File: src/rtl/vga_ctrl_pkg.sv
// Shared definitions for the VGA pixel-DMA frame swap controller:
// FSM state encoding and pixel DMA control-slave register map.
package vga_ctrl_pkg;

  typedef enum logic [3:0] {
    ST_INIT_WB  = 4'd0,
    ST_IDLE     = 4'd1,
    ST_WR_BACK  = 4'd2,
    ST_WR_SWAP  = 4'd3,
    ST_POLL_RD  = 4'd4,
    ST_POLL_CHK = 4'd5,
    ST_POLL_GAP = 4'd6,
    ST_DONE     = 4'd7,
    ST_DONE_ERR = 4'd8
  } state_t;

  localparam logic [1:0] REG_BUFFER  = 2'd0;
  localparam logic [1:0] REG_BACKBUF = 2'd1;
  localparam logic [1:0] REG_RES     = 2'd2;
  localparam logic [1:0] REG_STATUS  = 2'd3;

  localparam int STATUS_SWAP_BIT = 0;

endpackage

File: src/rtl/vga_frame_swap_ctrl.sv
// Double-buffer swap sequencer mastering the pixel DMA control slave.
// Bus handshake: single-cycle read/write strobes, no waitrequest; read data is valid the cycle after ctl_read.
module vga_frame_swap_ctrl
  import vga_ctrl_pkg::*;
#(
  parameter logic [31:0] BUF0_ADDR      = 32'h0000_0000,
  parameter logic [31:0] BUF1_ADDR      = 32'h0004_B000,
  parameter int          POLL_GAP       = 16,
  parameter int          TIMEOUT_CYCLES = 2_000_000
) (
  input  logic        sys_clk_clk,
  input  logic        sys_reset_reset,
  input  logic        swap_req,
  output logic        swap_done,
  output logic        ready,
  output logic        front_idx,
  output logic [31:0] back_addr,
  output logic        err_timeout,
  output logic [1:0]  ctl_address,
  output logic [3:0]  ctl_byteenable,
  output logic        ctl_read,
  output logic        ctl_write,
  output logic [31:0] ctl_writedata,
  input  logic [31:0] ctl_readdata,
  output state_t      dbg_state
);

  localparam logic [31:0] TO_LIM   = 32'(TIMEOUT_CYCLES);
  localparam logic [15:0] GAP_LOAD = 16'(POLL_GAP - 1);

  state_t      r_state;
  state_t      w_next_state;
  logic        r_target;
  logic        r_front_idx;
  logic        r_err_timeout;
  logic [31:0] r_to_cnt;
  logic [15:0] r_gap_cnt;

  logic        w_ctl_write;
  logic        w_ctl_read;
  logic [1:0]  w_ctl_address;
  logic [31:0] w_ctl_writedata;
  logic        w_swap_done;
  logic        w_ready;
  logic        w_status_pending;
  logic        w_timed_out;
  logic        w_polling;
  logic        w_unused_rdata;

  assign w_status_pending = ctl_readdata[STATUS_SWAP_BIT];
  assign w_unused_rdata   = ^ctl_readdata[31:1];
  assign w_timed_out      = (r_to_cnt >= TO_LIM);
  assign w_polling        = (r_state == ST_POLL_RD) || (r_state == ST_POLL_CHK) ||
                            (r_state == ST_POLL_GAP);

  always_ff @(posedge sys_clk_clk or posedge sys_reset_reset) begin
    if (sys_reset_reset) r_state <= ST_INIT_WB;
    else                 r_state <= w_next_state;
  end

  always_comb begin
    w_next_state    = r_state;
    w_ctl_write     = 1'b0;
    w_ctl_read      = 1'b0;
    w_ctl_address   = REG_BUFFER;
    w_ctl_writedata = '0;
    w_swap_done     = 1'b0;
    w_ready         = 1'b0;
    case (r_state)
      ST_INIT_WB: begin
        w_ctl_write     = 1'b1;
        w_ctl_address   = REG_BACKBUF;
        w_ctl_writedata = BUF0_ADDR;
        w_next_state    = ST_WR_SWAP;
      end
      ST_IDLE: begin
        w_ready = 1'b1;
        if (swap_req) w_next_state = ST_WR_BACK;
      end
      ST_WR_BACK: begin
        w_ctl_write     = 1'b1;
        w_ctl_address   = REG_BACKBUF;
        w_ctl_writedata = r_target ? BUF1_ADDR : BUF0_ADDR;
        w_next_state    = ST_WR_SWAP;
      end
      ST_WR_SWAP: begin
        w_ctl_write   = 1'b1;
        w_ctl_address = REG_BUFFER;
        w_next_state  = ST_POLL_RD;
      end
      ST_POLL_RD: begin
        w_ctl_read    = 1'b1;
        w_ctl_address = REG_STATUS;
        w_next_state  = ST_POLL_CHK;
      end
      ST_POLL_CHK: begin
        if (!w_status_pending) w_next_state = ST_DONE;
        else if (w_timed_out)  w_next_state = ST_DONE_ERR;
        else                   w_next_state = ST_POLL_GAP;
      end
      ST_POLL_GAP: begin
        if (r_gap_cnt == 16'd0) w_next_state = ST_POLL_RD;
      end
      ST_DONE, ST_DONE_ERR: begin
        w_swap_done  = 1'b1;
        w_next_state = ST_IDLE;
      end
      default: w_next_state = ST_INIT_WB;
    endcase
  end

  // Datapath registers; the FSM state decides which of them move.
  always_ff @(posedge sys_clk_clk or posedge sys_reset_reset) begin
    if (sys_reset_reset) begin
      r_target      <= 1'b0;
      r_front_idx   <= 1'b0;
      r_err_timeout <= 1'b0;
      r_to_cnt      <= '0;
      r_gap_cnt     <= '0;
    end else begin
      if (w_polling && (r_to_cnt != '1)) r_to_cnt <= r_to_cnt + 32'd1;
      case (r_state)
        ST_INIT_WB: r_target <= 1'b0;
        ST_IDLE:    if (swap_req) r_target <= ~r_front_idx;
        ST_WR_SWAP: r_to_cnt <= '0;
        ST_POLL_CHK: begin
          if (w_status_pending && w_timed_out) r_err_timeout <= 1'b1;
          r_gap_cnt <= GAP_LOAD;
        end
        ST_POLL_GAP: if (r_gap_cnt != 16'd0) r_gap_cnt <= r_gap_cnt - 16'd1;
        ST_DONE:    r_front_idx <= r_target;
        default: ;
      endcase
    end
  end

  // The reset state is INIT_WB, which decodes to a write; gate the bus and
  // handshake outputs so they read as idle for as long as reset is held.
  assign ctl_write      = w_ctl_write & ~sys_reset_reset;
  assign ctl_read       = w_ctl_read & ~sys_reset_reset;
  assign ctl_address    = sys_reset_reset ? 2'd0 : w_ctl_address;
  assign ctl_writedata  = sys_reset_reset ? 32'd0 : w_ctl_writedata;
  assign ctl_byteenable = (ctl_write | ctl_read) ? 4'hF : 4'h0;
  assign swap_done      = w_swap_done & ~sys_reset_reset;
  assign ready          = w_ready & ~sys_reset_reset;
  assign front_idx      = r_front_idx;
  assign back_addr      = r_front_idx ? BUF0_ADDR : BUF1_ADDR;
  assign err_timeout    = r_err_timeout;
  assign dbg_state      = r_state;

endmodule

File: config.mk
export PLATFORM = ihp-sg13g2
export DESIGN_NAME = vga_frame_swap_ctrl
export DESIGN_NICKNAME = d
export VERILOG_FILES = /design/src/rtl/vga_ctrl_pkg.sv /design/src/rtl/vga_frame_swap_ctrl.sv
export SDC_FILE = /design/constraint.sdc
export NUM_CORES = 1
export LEC_CHECK = 0
export BUFFER_PORTS_ARGS = -buffer_cell sg13g2_buf_2
export CORE_UTILIZATION = 45
export DETAILED_ROUTE_END_ITERATION = 7
export PLACE_DENSITY_LB_ADDON = 0.2
export SLEW_MARGIN = 20
export SYNTH_ARGS = -nofsm -noshare
export SYNTH_HDL_FRONTEND = slang
export SYNTH_SLANG_ARGS = --single-unit
File: constraint.sdc
create_clock -name sys_clk_clk -period 2.3 [get_ports sys_clk_clk]
set_input_delay 0.345 -clock sys_clk_clk [delete_from_list [all_inputs] [get_ports sys_clk_clk]]
set_output_delay 0.345 -clock sys_clk_clk [all_outputs]
set_load 0.05 [all_outputs]
==> results.md, run 1 <==
* Final setup fails at 0
* Maximum vdd drop at approximately 4.6 mV
* Wire per inst at approximately 25 um
* CTS tree: done
* Fraction of layout instances using a drive strength above 1 at a little under a tenth
* Hold Violations, Final at 0
* Final critical-path share of the clock period at about four fifths
* Critical path startpoint category: register
* WP buf/inv at 2
* Netlist cell types at 34
* Uppermost layer routed: Metal4
* Post-route cell area at approximately 0.0068 mm2
* Clk slew on worst S/H paths at 0.06 ns
* Kind of critical path: reg -> reg
* Die W at about 150 um
* Post-synthesis mux area share at 3.08%
* Pwr per Cell Area at 419 mW/mm2
* Worst Path Required at around 2.4 ns
* PortBufs at 27
* Worst Max-Slew Pin Slew at around 0.38 ns
* Status: complete, no violations
* Antenna Nets Post-Route at 0
* CP cell instances: nand3_1, or4_1, nor3_2, buf_1, buf_1, or3_1, a21oi_1
* Placeable core area at about 0.014 mm2
* Final worst slack at just under 0.5 ns
* Cts repair resizes at 0
* GR Overflow Total at 0
* Max-Slew Margin vs Limit at between 80% and 90%
* Max frequency at ~550 MHz
* Post-DP HPWL at ~9200 um
* Hold slack at between 0.2 and 0.3 ns
* Worst skew pair latency at about 0.24 ns
* Syn. warnings at 1
* Hold/Removal Path Class: reg -> reg
* Compound-Gate Fraction of Synth Area at ~14%
* GP Congestion at between 0.5 and 0.6
* Setup crit end kind: register
* Die height at around 150 um
* Metal4 Wirelength at just under 200 um
* # diodes at 0
* Worst Path Max Fanout at 7
* Top delay family on crit path: simple AND/OR/NAND/NOR gates
* Num Clock Sinks at 55
* Initial DRC count at slightly above 200
* Htree depth at 3
* CP dominant cell by count: buf_1
* Vias per inst at 6.24
* Layout area overhead at 4.79%
* WL Metal3 at between 6000 and 7000 um
* DRT Pass-1 Iters at 4
* MaxCap Viol Count at 0
* Final #Nets at between 500 and 600
* Largest net degree at the start of global routing at 9
* Post-DP Area at around 0.0066 mm2
* Post-synthesis simple-gate area fraction at 28.3%
* Clk_skew at approximately 0.012 ns
* TNS Setup at 0 ns
* Metal2 wire length at 5860 um
* Largest family of logic cells by synthesized area: simple AND/OR/NAND/NOR gates
* Slowest stage delay, CP at 0.40 ns
* Static leakage at 0.480 uW
* Detailed-route via count at about 3,100
* Crit-path slowest cell: or4_1
* DRC violations left at 0
* I/O Pins at 115
* Antenna violations before repair at 0
* Final WL at approximately 12,000 um
* Number of global-route vias before repair at about 3,100
* Most common cell after layout, fill and taps aside: tielo
* RSZ-0062 raised after global routing: no
* Starting Density at a little under half
* Commonest cells after routing, fill and taps aside: tielo, dfrbpq_1, o21ai_1, nor2_1
* FILL cells at 827
* Max-fanout violation count at 0
* Max-slew violations at 0
* Synth Area per Inst at 14.3 um2
* # rows at 31
* XOR/XNOR share of the synthesized area at about 1.6%
* Setup WS pre-CTS at ~0.54 ns
* First-pass GRT wire length at ~20,000 um
* #FFs+latches synth at between 50 and 60
* Post-CTS Setup Inserts at 0
* Sequential fraction of the synthesis area at a little over two fifths
* Synth Instances at 454
* Gr usage total at between 6 and 7%
* Clock buffer count from CTS at 9
* # Taps at 0
* Synthesized area at between 0.006 and 0.007 mm2
* Hold_buf cts at 0
* Total die area at between 0.02 and 0.025 mm2
* Critical path data arrival time at around 1.9 ns
* Root Driver: buf_4
* Clock Tree Buf Depth at 2
* Min Tclk post-route at between 1.5 and 2 ns
==> state kept, by name (all words and copies together), names as in the netlist <==
name / flops
r_target: 1
dbg_state: 4
r_gap_cnt: 16
front_idx: 1
r_to_cnt: 32
err_timeout: 1
==> power by group <==
part,internal (uW),switching (uW)
registers,1410,60.0
clock network,146,215
logic,266,742
total,1830,1020
==> through the flow <==
stage / util, % / instances / power, uW
6_report: 48.4 / 489 / 2840
5_1_grt: 48.4 / 489 / 2990
4_1_cts: 48.4 / 489 / 2850
3_5_place_dp: 47.5 / 479 / 2500
3_3_place_gp: 47.5 / 479 / 2480
2_1_floorplan: - / 509 / 2270
==> worst min-delay path, cell delays in order (launching register included) <==
cell and delay [ns]:
dfrbpq_1 0.18, inv_1 0.03, o21ai_1 0.03
==> cell usage after synthesis (all sizes together) <==
library cell  instances  area (um2)
buf                  84         668
dfrbpq               55        2690
o21ai                42         381
nor2                 29         210
nand2                28         207
a21oi                27         261
nand3                23         209
and2                 18         163
inv                  17        92.5
nor3                 17         161
nor4                 16         207
a21o                 13         165
nand4                12         131
mux2                 11         200
or3                  11         140
nand2b                8        72.6
or2                   8        72.6
nor2b                 6        54.4
a22oi                 4        43.4
and3                  4        50.8
nand3b                4        50.8
or4                   4        58.1
xnor2                 4        58.1
and4                  3        43.5
xor2                  3        43.5
a221oi                2        29.0
tielo                 1        7.26
==> layout make-up <==
| type | instances | area [um2] | area share, % |
|---|---|---|---|
| repair buffers | 54 | 441 | 6.50 |
| clock buffers | 9 | 131 | 1.93 |
| multi-input cells | 297 | 3010 | 44.4 |
| clock inverters | 1 | 5.44 | 0.0802 |
| flip-flops and latches | 55 | 2690 | 39.7 |
| tie cells | 56 | 406 | 5.99 |
| inverters | 17 | 94.3 | 1.39 |
==> kinds of logic after synthesis <==
| family | count (synthesis) |
|---|---|
| mux | 11 |
| flops | 55 |
| xor+xnor | 7 |
| buf+inv | 101 |
| compound gates | 88 |
| simple gates | 191 |
| other cells | 1 |
==> final timing paths <==
path	endpoint	slack, ns	depth (start not counted)	start
min in group asynchronous	r_gap_cnt[12]$_DFFE_PP0P_	0.36	2	sys_reset_reset
worst min register to register	err_timeout$_DFFE_PP0P_	0.28	2	err_timeout$_DFFE_PP0P_
worst max register to register	r_to_cnt[18]$_DFFE_PP0P_	0.49	7	r_to_cnt[1]$_DFFE_PP0P_
max in group asynchronous	r_to_cnt[4]$_DFFE_PP0P_	0.95	6	sys_reset_reset
worst max-delay path	r_to_cnt[18]$_DFFE_PP0P_	0.49	7	r_to_cnt[1]$_DFFE_PP0P_
worst min-delay path	err_timeout$_DFFE_PP0P_	0.28	2	err_timeout$_DFFE_PP0P_
==> routing by layer <==
metal	GRT usage [%]	vias to the layer above
Metal1	-	1576
Metal2	16.3	1441
Metal3	12.0	33
Metal4	0	0
Metal5	0	-
(Power assumes the default switching activity.)
==> run 2: changes to the inputs <==
- clock period: 2.3 -> 1.5 ns (I/O delays scaled with it)
==> results.md, run 2 (synthesis results as in run 1) <==
* Status: complete, no violations
* Sequential Power Share at around 50%
* Starting Density at between 40% and 50%
* Placeable core area at 0.0140 mm2
* Root Driver: buf_4
* Htree depth at 3
* First-pass GRT wire length at 20,500 um
* MaxCap Viol Count at 0
* Max frequency at 701 MHz
* FILL cells at 824
* Critical path startpoint category: register
* Clock Tree Buf Depth at 2
* Placed insts at 515
* Commonest cells after routing, fill and taps aside: buf_1, tielo, dfrbpq_1, o21ai_1, buf_2
* Final WL at ~13,000 um
* Min Tclk post-route at between 1 and 1.5 ns
* Die height at around 150 um
* Detailed-route via count at approximately 3,200
* Multi-input logic area at approximately 0.0031 mm2
* Gr usage total at around 7.2%
* Hold_buf cts at 0
* # Taps at 0
* Worst Path Required at roughly 1.6 ns
* Kind of critical path: reg -> reg
* Setup crit end kind: register
* Post-DP Area at 0.00695 mm2
* Number of global-route vias before repair at 3,309
* Top reg by flops: r_to_cnt
* Hold Violations, Final at 0
* GR Overflow Total at 0
* Worst Max-Slew Pin Slew at just over 0.3 ns
* RSZ-0062 raised after global routing: yes
* Hold slack at 0.212 ns
* Comb power frac at ~37%
* Setup WS pre-CTS at between 0.06 and 0.07 ns
* Final worst slack at ~0.074 ns
* Most common cell after layout, fill and taps aside: buf_1
* Internal power at roughly 3000 uW
* Crit-path slowest cell: or4_1
* # rows at 31
* Psw at roughly 1600 uW
* DRC violations left at 0
* Clock buffer count from CTS at 9
* Top delay family on crit path: simple AND/OR/NAND/NOR gates
* Final #Nets at roughly 570
* Overall power at about 4600 uW
* Clk_skew at 0.00595 ns
* Critical path data arrival time at ~1.5 ns
* Worst skew pair latency at between 0.2 and 0.25 ns
* Final setup fails at 0
* FF/Latch Area at ~0.0027 mm2
* Pwr per Cell Area at 629 mW/mm2
* Non-filler cells, final at roughly 540
* Worst Path Max Fanout at 8
* WP buf/inv at 1
* Largest net degree at the start of global routing at 9
* Post-DP HPWL at a little under 10,000 um
* GRT busiest layer: Metal2
* Max-Slew Margin vs Limit at 87.6%
* Wire per inst at between 20 and 25 um
* Max-slew violations at 0
* Final critical-path share of the clock period at 95.1%
* Vias per inst at 5.98
* Die W at around 150 um
* Initial DRC count at ~220
* Clk slew on worst S/H paths at approximately 0.060 ns
* Sw frac at roughly a third
* Slowest stage delay, CP at between 0.2 and 0.3 ns
* CTS tree: done
* Maximum vdd drop at 20.1 mV
* CP cell instances: nand4_1, or4_1, buf_2, nor4_1, mux2_1, o21ai_1
* Hold/Removal Path Class: in -> reg
* Post-route cell area at approximately 0.0073 mm2
* GP Congestion at ~0.56
* Metal4 Use GR at less than 1%
* Total die area at roughly 0.024 mm2
* Antenna violations before repair at 0
* Static leakage at 0.450 uW
* Num Clock Sinks at 55
* Max-fanout violation count at 0
* Antenna Nets Post-Route at 0
* Clock group share of total power at a little over an eighth
* Layout area overhead at 12.3%
* PortBufs at 27
* Metal2 usage at about 17%
* DRT Pass-1 Iters at 4
* Metal3 usage in global routing at 12.2%
* Fraction of layout instances using a drive strength above 1 at 12.5%
* I/O Pins at between 100 and 150
* # diodes at 0
* Number of flip-flops under the largest register name at 32
run 2: worst paths after layout:
check	slack (ns)	to	cells past startpoint	start
max	0.07	r_to_cnt[30]$_DFFE_PP0P_	6	r_to_cnt[16]$_DFFE_PP0P_
min	0.21	r_target$_DFFE_PP0P_	3	swap_req
max reg2reg	0.07	r_to_cnt[30]$_DFFE_PP0P_	6	r_to_cnt[16]$_DFFE_PP0P_
min reg2reg	0.28	r_gap_cnt[15]$_DFFE_PP0P_	2	r_gap_cnt[15]$_DFFE_PP0P_
max in group asynchronous	0.72	r_to_cnt[6]$_DFFE_PP0P_	4	sys_reset_reset
min in group asynchronous	0.24	r_to_cnt[29]$_DFFE_PP0P_	2	sys_reset_reset
run 2: final cells by class:
type,count,share of cell area (%)
clock buffers,15,2.40
clock inverters,1,0.0749
inverters,17,1.35
multi-input cells,297,42.0
flip-flops and latches,55,37.2
tie cells,56,5.59
repair buffers,101,11.4
run 2: what timing repair did:
| action | in CTS | in global routing |
|---|---|---|
| setup buffers | 0 | 11 |
| resized for setup | 0 | 9 |
| setup endpoints to repair | 0 | 37 |
run 2: worst register-to-register path: stages, from the launching register on:
cell and delay, ns:
dfrbpq_1 0.24, nand4_1 0.21, or4_1 0.27, buf_2 0.15, nor4_1 0.19, mux2_1 0.20
o21ai_1 0.04
run 2: routing by layer:
layer | part of all wire, % | wire length [um]
Metal2 | 48 | 6080
Metal3 | 48 | 6180
Metal5 | 0.38 | 48
Metal4 | 3.6 | 462
run 2: metrics by stage:
step / setup TNS [ns] / utilization (%)
floorplan: -0.191 / -
global placement: 0 / 49.6
detailed placement: 0 / 49.6
CTS: 0 / 50.9
global route: -0.0416 / 51.9
finish: 0 / 51.9
run 2: power groups by stage:
stage | clock network [uW] | logic, uW | registers [uW]
floorplan | 0 | 1210 | 2350
global placement | 0 | 1580 | 2310
detailed placement | 0 | 1590 | 2310
CTS | 623 | 1600 | 2280
global route | 684 | 1840 | 2290
finish | 608 | 1680 | 2280
==> run 3: changes to the inputs <==
- RECOVER_POWER: default -> 100
==> results.md, run 3 (synthesis results as in run 1) <==
* Final worst slack at just over 0.08 ns
* Gr usage total at slightly above 7%
* # Taps at 0
* Min-delay src: swap_req
* FF/Latch Area at 0.00270 mm2
* Max frequency at 705 MHz
* Reg2Reg Depth at 6
* DRC violations left at 0
* Clk_skew at between 0.006 and 0.007 ns
* Worst Path Max Fanout at 8
* Critical path data arrival time at about 1.5 ns
* Hold Path Sink: r_target$_DFFE_PP0P_
* Critical path startpoint category: register
* I/O Pins at 115
* Starting Density at around 46%
* Antenna Nets Post-Route at 0
* Hold slack at 0.206 ns
* Antenna violations before repair at 0
* Clk slew on worst S/H paths at approximately 0.060 ns
* Largest net degree at the start of global routing at 9
* Total die area at approximately 0.024 mm2
* Most common cell after layout, fill and taps aside: buf_1
* Multi-input logic area at a little over 0.003 mm2
* Kind of critical path: reg -> reg
* Worst skew pair latency at around 0.24 ns
* Setup crit end kind: register
* Max-fanout violation count at 0
* PortBufs at 27
* Worst Max-Slew Pin Slew at between 0.3 and 0.4 ns
* Commonest cells after routing, fill and taps aside: buf_1, tielo, dfrbpq_1, o21ai_1, nor2_1
* Max-slew violations at 0
* Static leakage at 0.450 uW
* Fin util at roughly half
* Detailed-route via count at around 3,200
* Setup WS pre-CTS at 0.0699 ns
* Max-Slew Margin vs Limit at 87.5%
* Status: complete, no violations
* Die W at roughly 150 um
* # rows at 31
* Hold_buf cts at 0
* Die height at approximately 150 um
* Fraction of layout instances using a drive strength above 1 at 9.23%
* Hold/Removal Path Class: in -> reg
* Num Clock Sinks at 55
* FILL cells at about 840
* WL Metal3 at between 6000 and 7000 um
* Initial DRC count at approximately 210
* Root Driver: buf_4
* Maximum vdd drop at roughly 30 mV
* DRT Pass-1 Iters at 4
* RR Startpoint: r_to_cnt[16]$_DFFE_PP0P_
* Final critical-path share of the clock period at between 90 and 100%
* GR Overflow Total at 0
* Clock buffer count from CTS at 9
* TNS Setup at 0 ns
* Metal2 wire length at 6150 um
* Number of global-route vias before repair at 3,309
* First-pass GRT wire length at a little over 20,000 um
* RSZ-0062 raised after global routing: yes
* Number of flip-flops under the largest register name at 32
* Hold Violations, Final at 0
* Capture point of the worst reg-to-reg path: r_to_cnt[30]$_DFFE_PP0P_
* CTS tree: done
* Pwr per Cell Area at between 600 and 700 mW/mm2
* Clock Tree Buf Depth at 2
* Placeable core area at 0.0140 mm2
* Worst Path Required at around 1.6 ns
* Final setup fails at 0
* Wire per inst at around 24 um
* MaxCap Viol Count at 0
* Htree depth at 3
* Post-DP HPWL at ~9900 um
* GP Congestion at between 0.5 and 0.6
* # diodes at 0
* Overall power at 4510 uW
* Metal4 Wirelength at about 420 um
* Vias per inst at between 5 and 6
* Reg2reg setup slack at roughly 0.08 ns
* Layout area overhead at 11.5%
* Final #Nets at about 570
* Hold Crit Depth at 3
* Final WL at roughly 13,000 um
* Min Tclk post-route at approximately 1.4 ns
* Top reg by flops: r_to_cnt
==> run 3: cell types whose count changed in the layout (fill, tap and decap cells not counted) <==
cell | before | now
inv_4 | 1 | 0
buf_8 | 1 | 0
nand2_2 | 2 | 1
nand2_1 | 26 | 27
buf_2 | 33 | 18
inv_1 | 17 | 18
buf_1 | 70 | 86
==> run 3: metal layers <==
metal	vias to the layer above	part of all wire (%)	track usage, %
Metal5	-	0	0
Metal4	0	3.3	0.114
Metal3	79	49	12.2
Metal2	1487	48	17.2
Metal1	1675	-	-
==> run 3: timing repair <==
action / in CTS / in global routing
gates resized for setup: 0 / 9
setup endpoints to repair: 0 / 37
setup buffers: 0 / 11
==> run 3: report_power, final <==
group          internal (uW)  switching (uW)  total [uW]
Clock                    269             344         613
Sequential              2170             103        2280
Combinational            467            1160        1620
==> run 3: layout make-up <==
type,count,area share (%)
clock buffer,15,2.41
clock inverter,1,0.0754
inverter,17,1.28
multi-input combinational,297,42.3
sequential,55,37.4
tie,56,5.63
timing repair buffer,101,10.9
==> run 3: critical path: stages (launching register included) <==
cell      delay, ns
dfrbpq_1       0.25
nand4_1        0.21
or4_1          0.27
buf_2          0.15
nor4_1         0.18
mux2_1         0.20
o21ai_1        0.04
==> run 3: metrics by stage <==
stage,cells,cell area [um2]
2_1_floorplan,509,6950
3_3_place_gp,515,6950
3_5_place_dp,515,6950
4_1_cts,531,7130
5_1_grt,542,7220
6_report,542,7220
==> run 3: worst max-delay path by stage <==
stage / slack [ns] / from / to / cells past startpoint
final: 0.08 / r_to_cnt[16]$_DFFE_PP0P_ / r_to_cnt[30]$_DFFE_PP0P_ / 6
after floorplan: -0.06 / dbg_state[2]$_DFFE_PP0P_ / ctl_byteenable[1] / 4
after global routing: -0.03 / r_to_cnt[0]$_DFFE_PP0P_ / r_to_cnt[22]$_DFFE_PP0P_ / 7
after global placement: 0.09 / r_to_cnt[16]$_DFFE_PP0P_ / r_to_cnt[18]$_DFFE_PP0P_ / 6
after CTS: 0.02 / dbg_state[3]$_DFFE_PP0P_ / ctl_byteenable[3] / 5
after detailed placement: 0.07 / r_to_cnt[16]$_DFFE_PP0P_ / r_to_cnt[2]$_DFFE_PP0P_ / 6
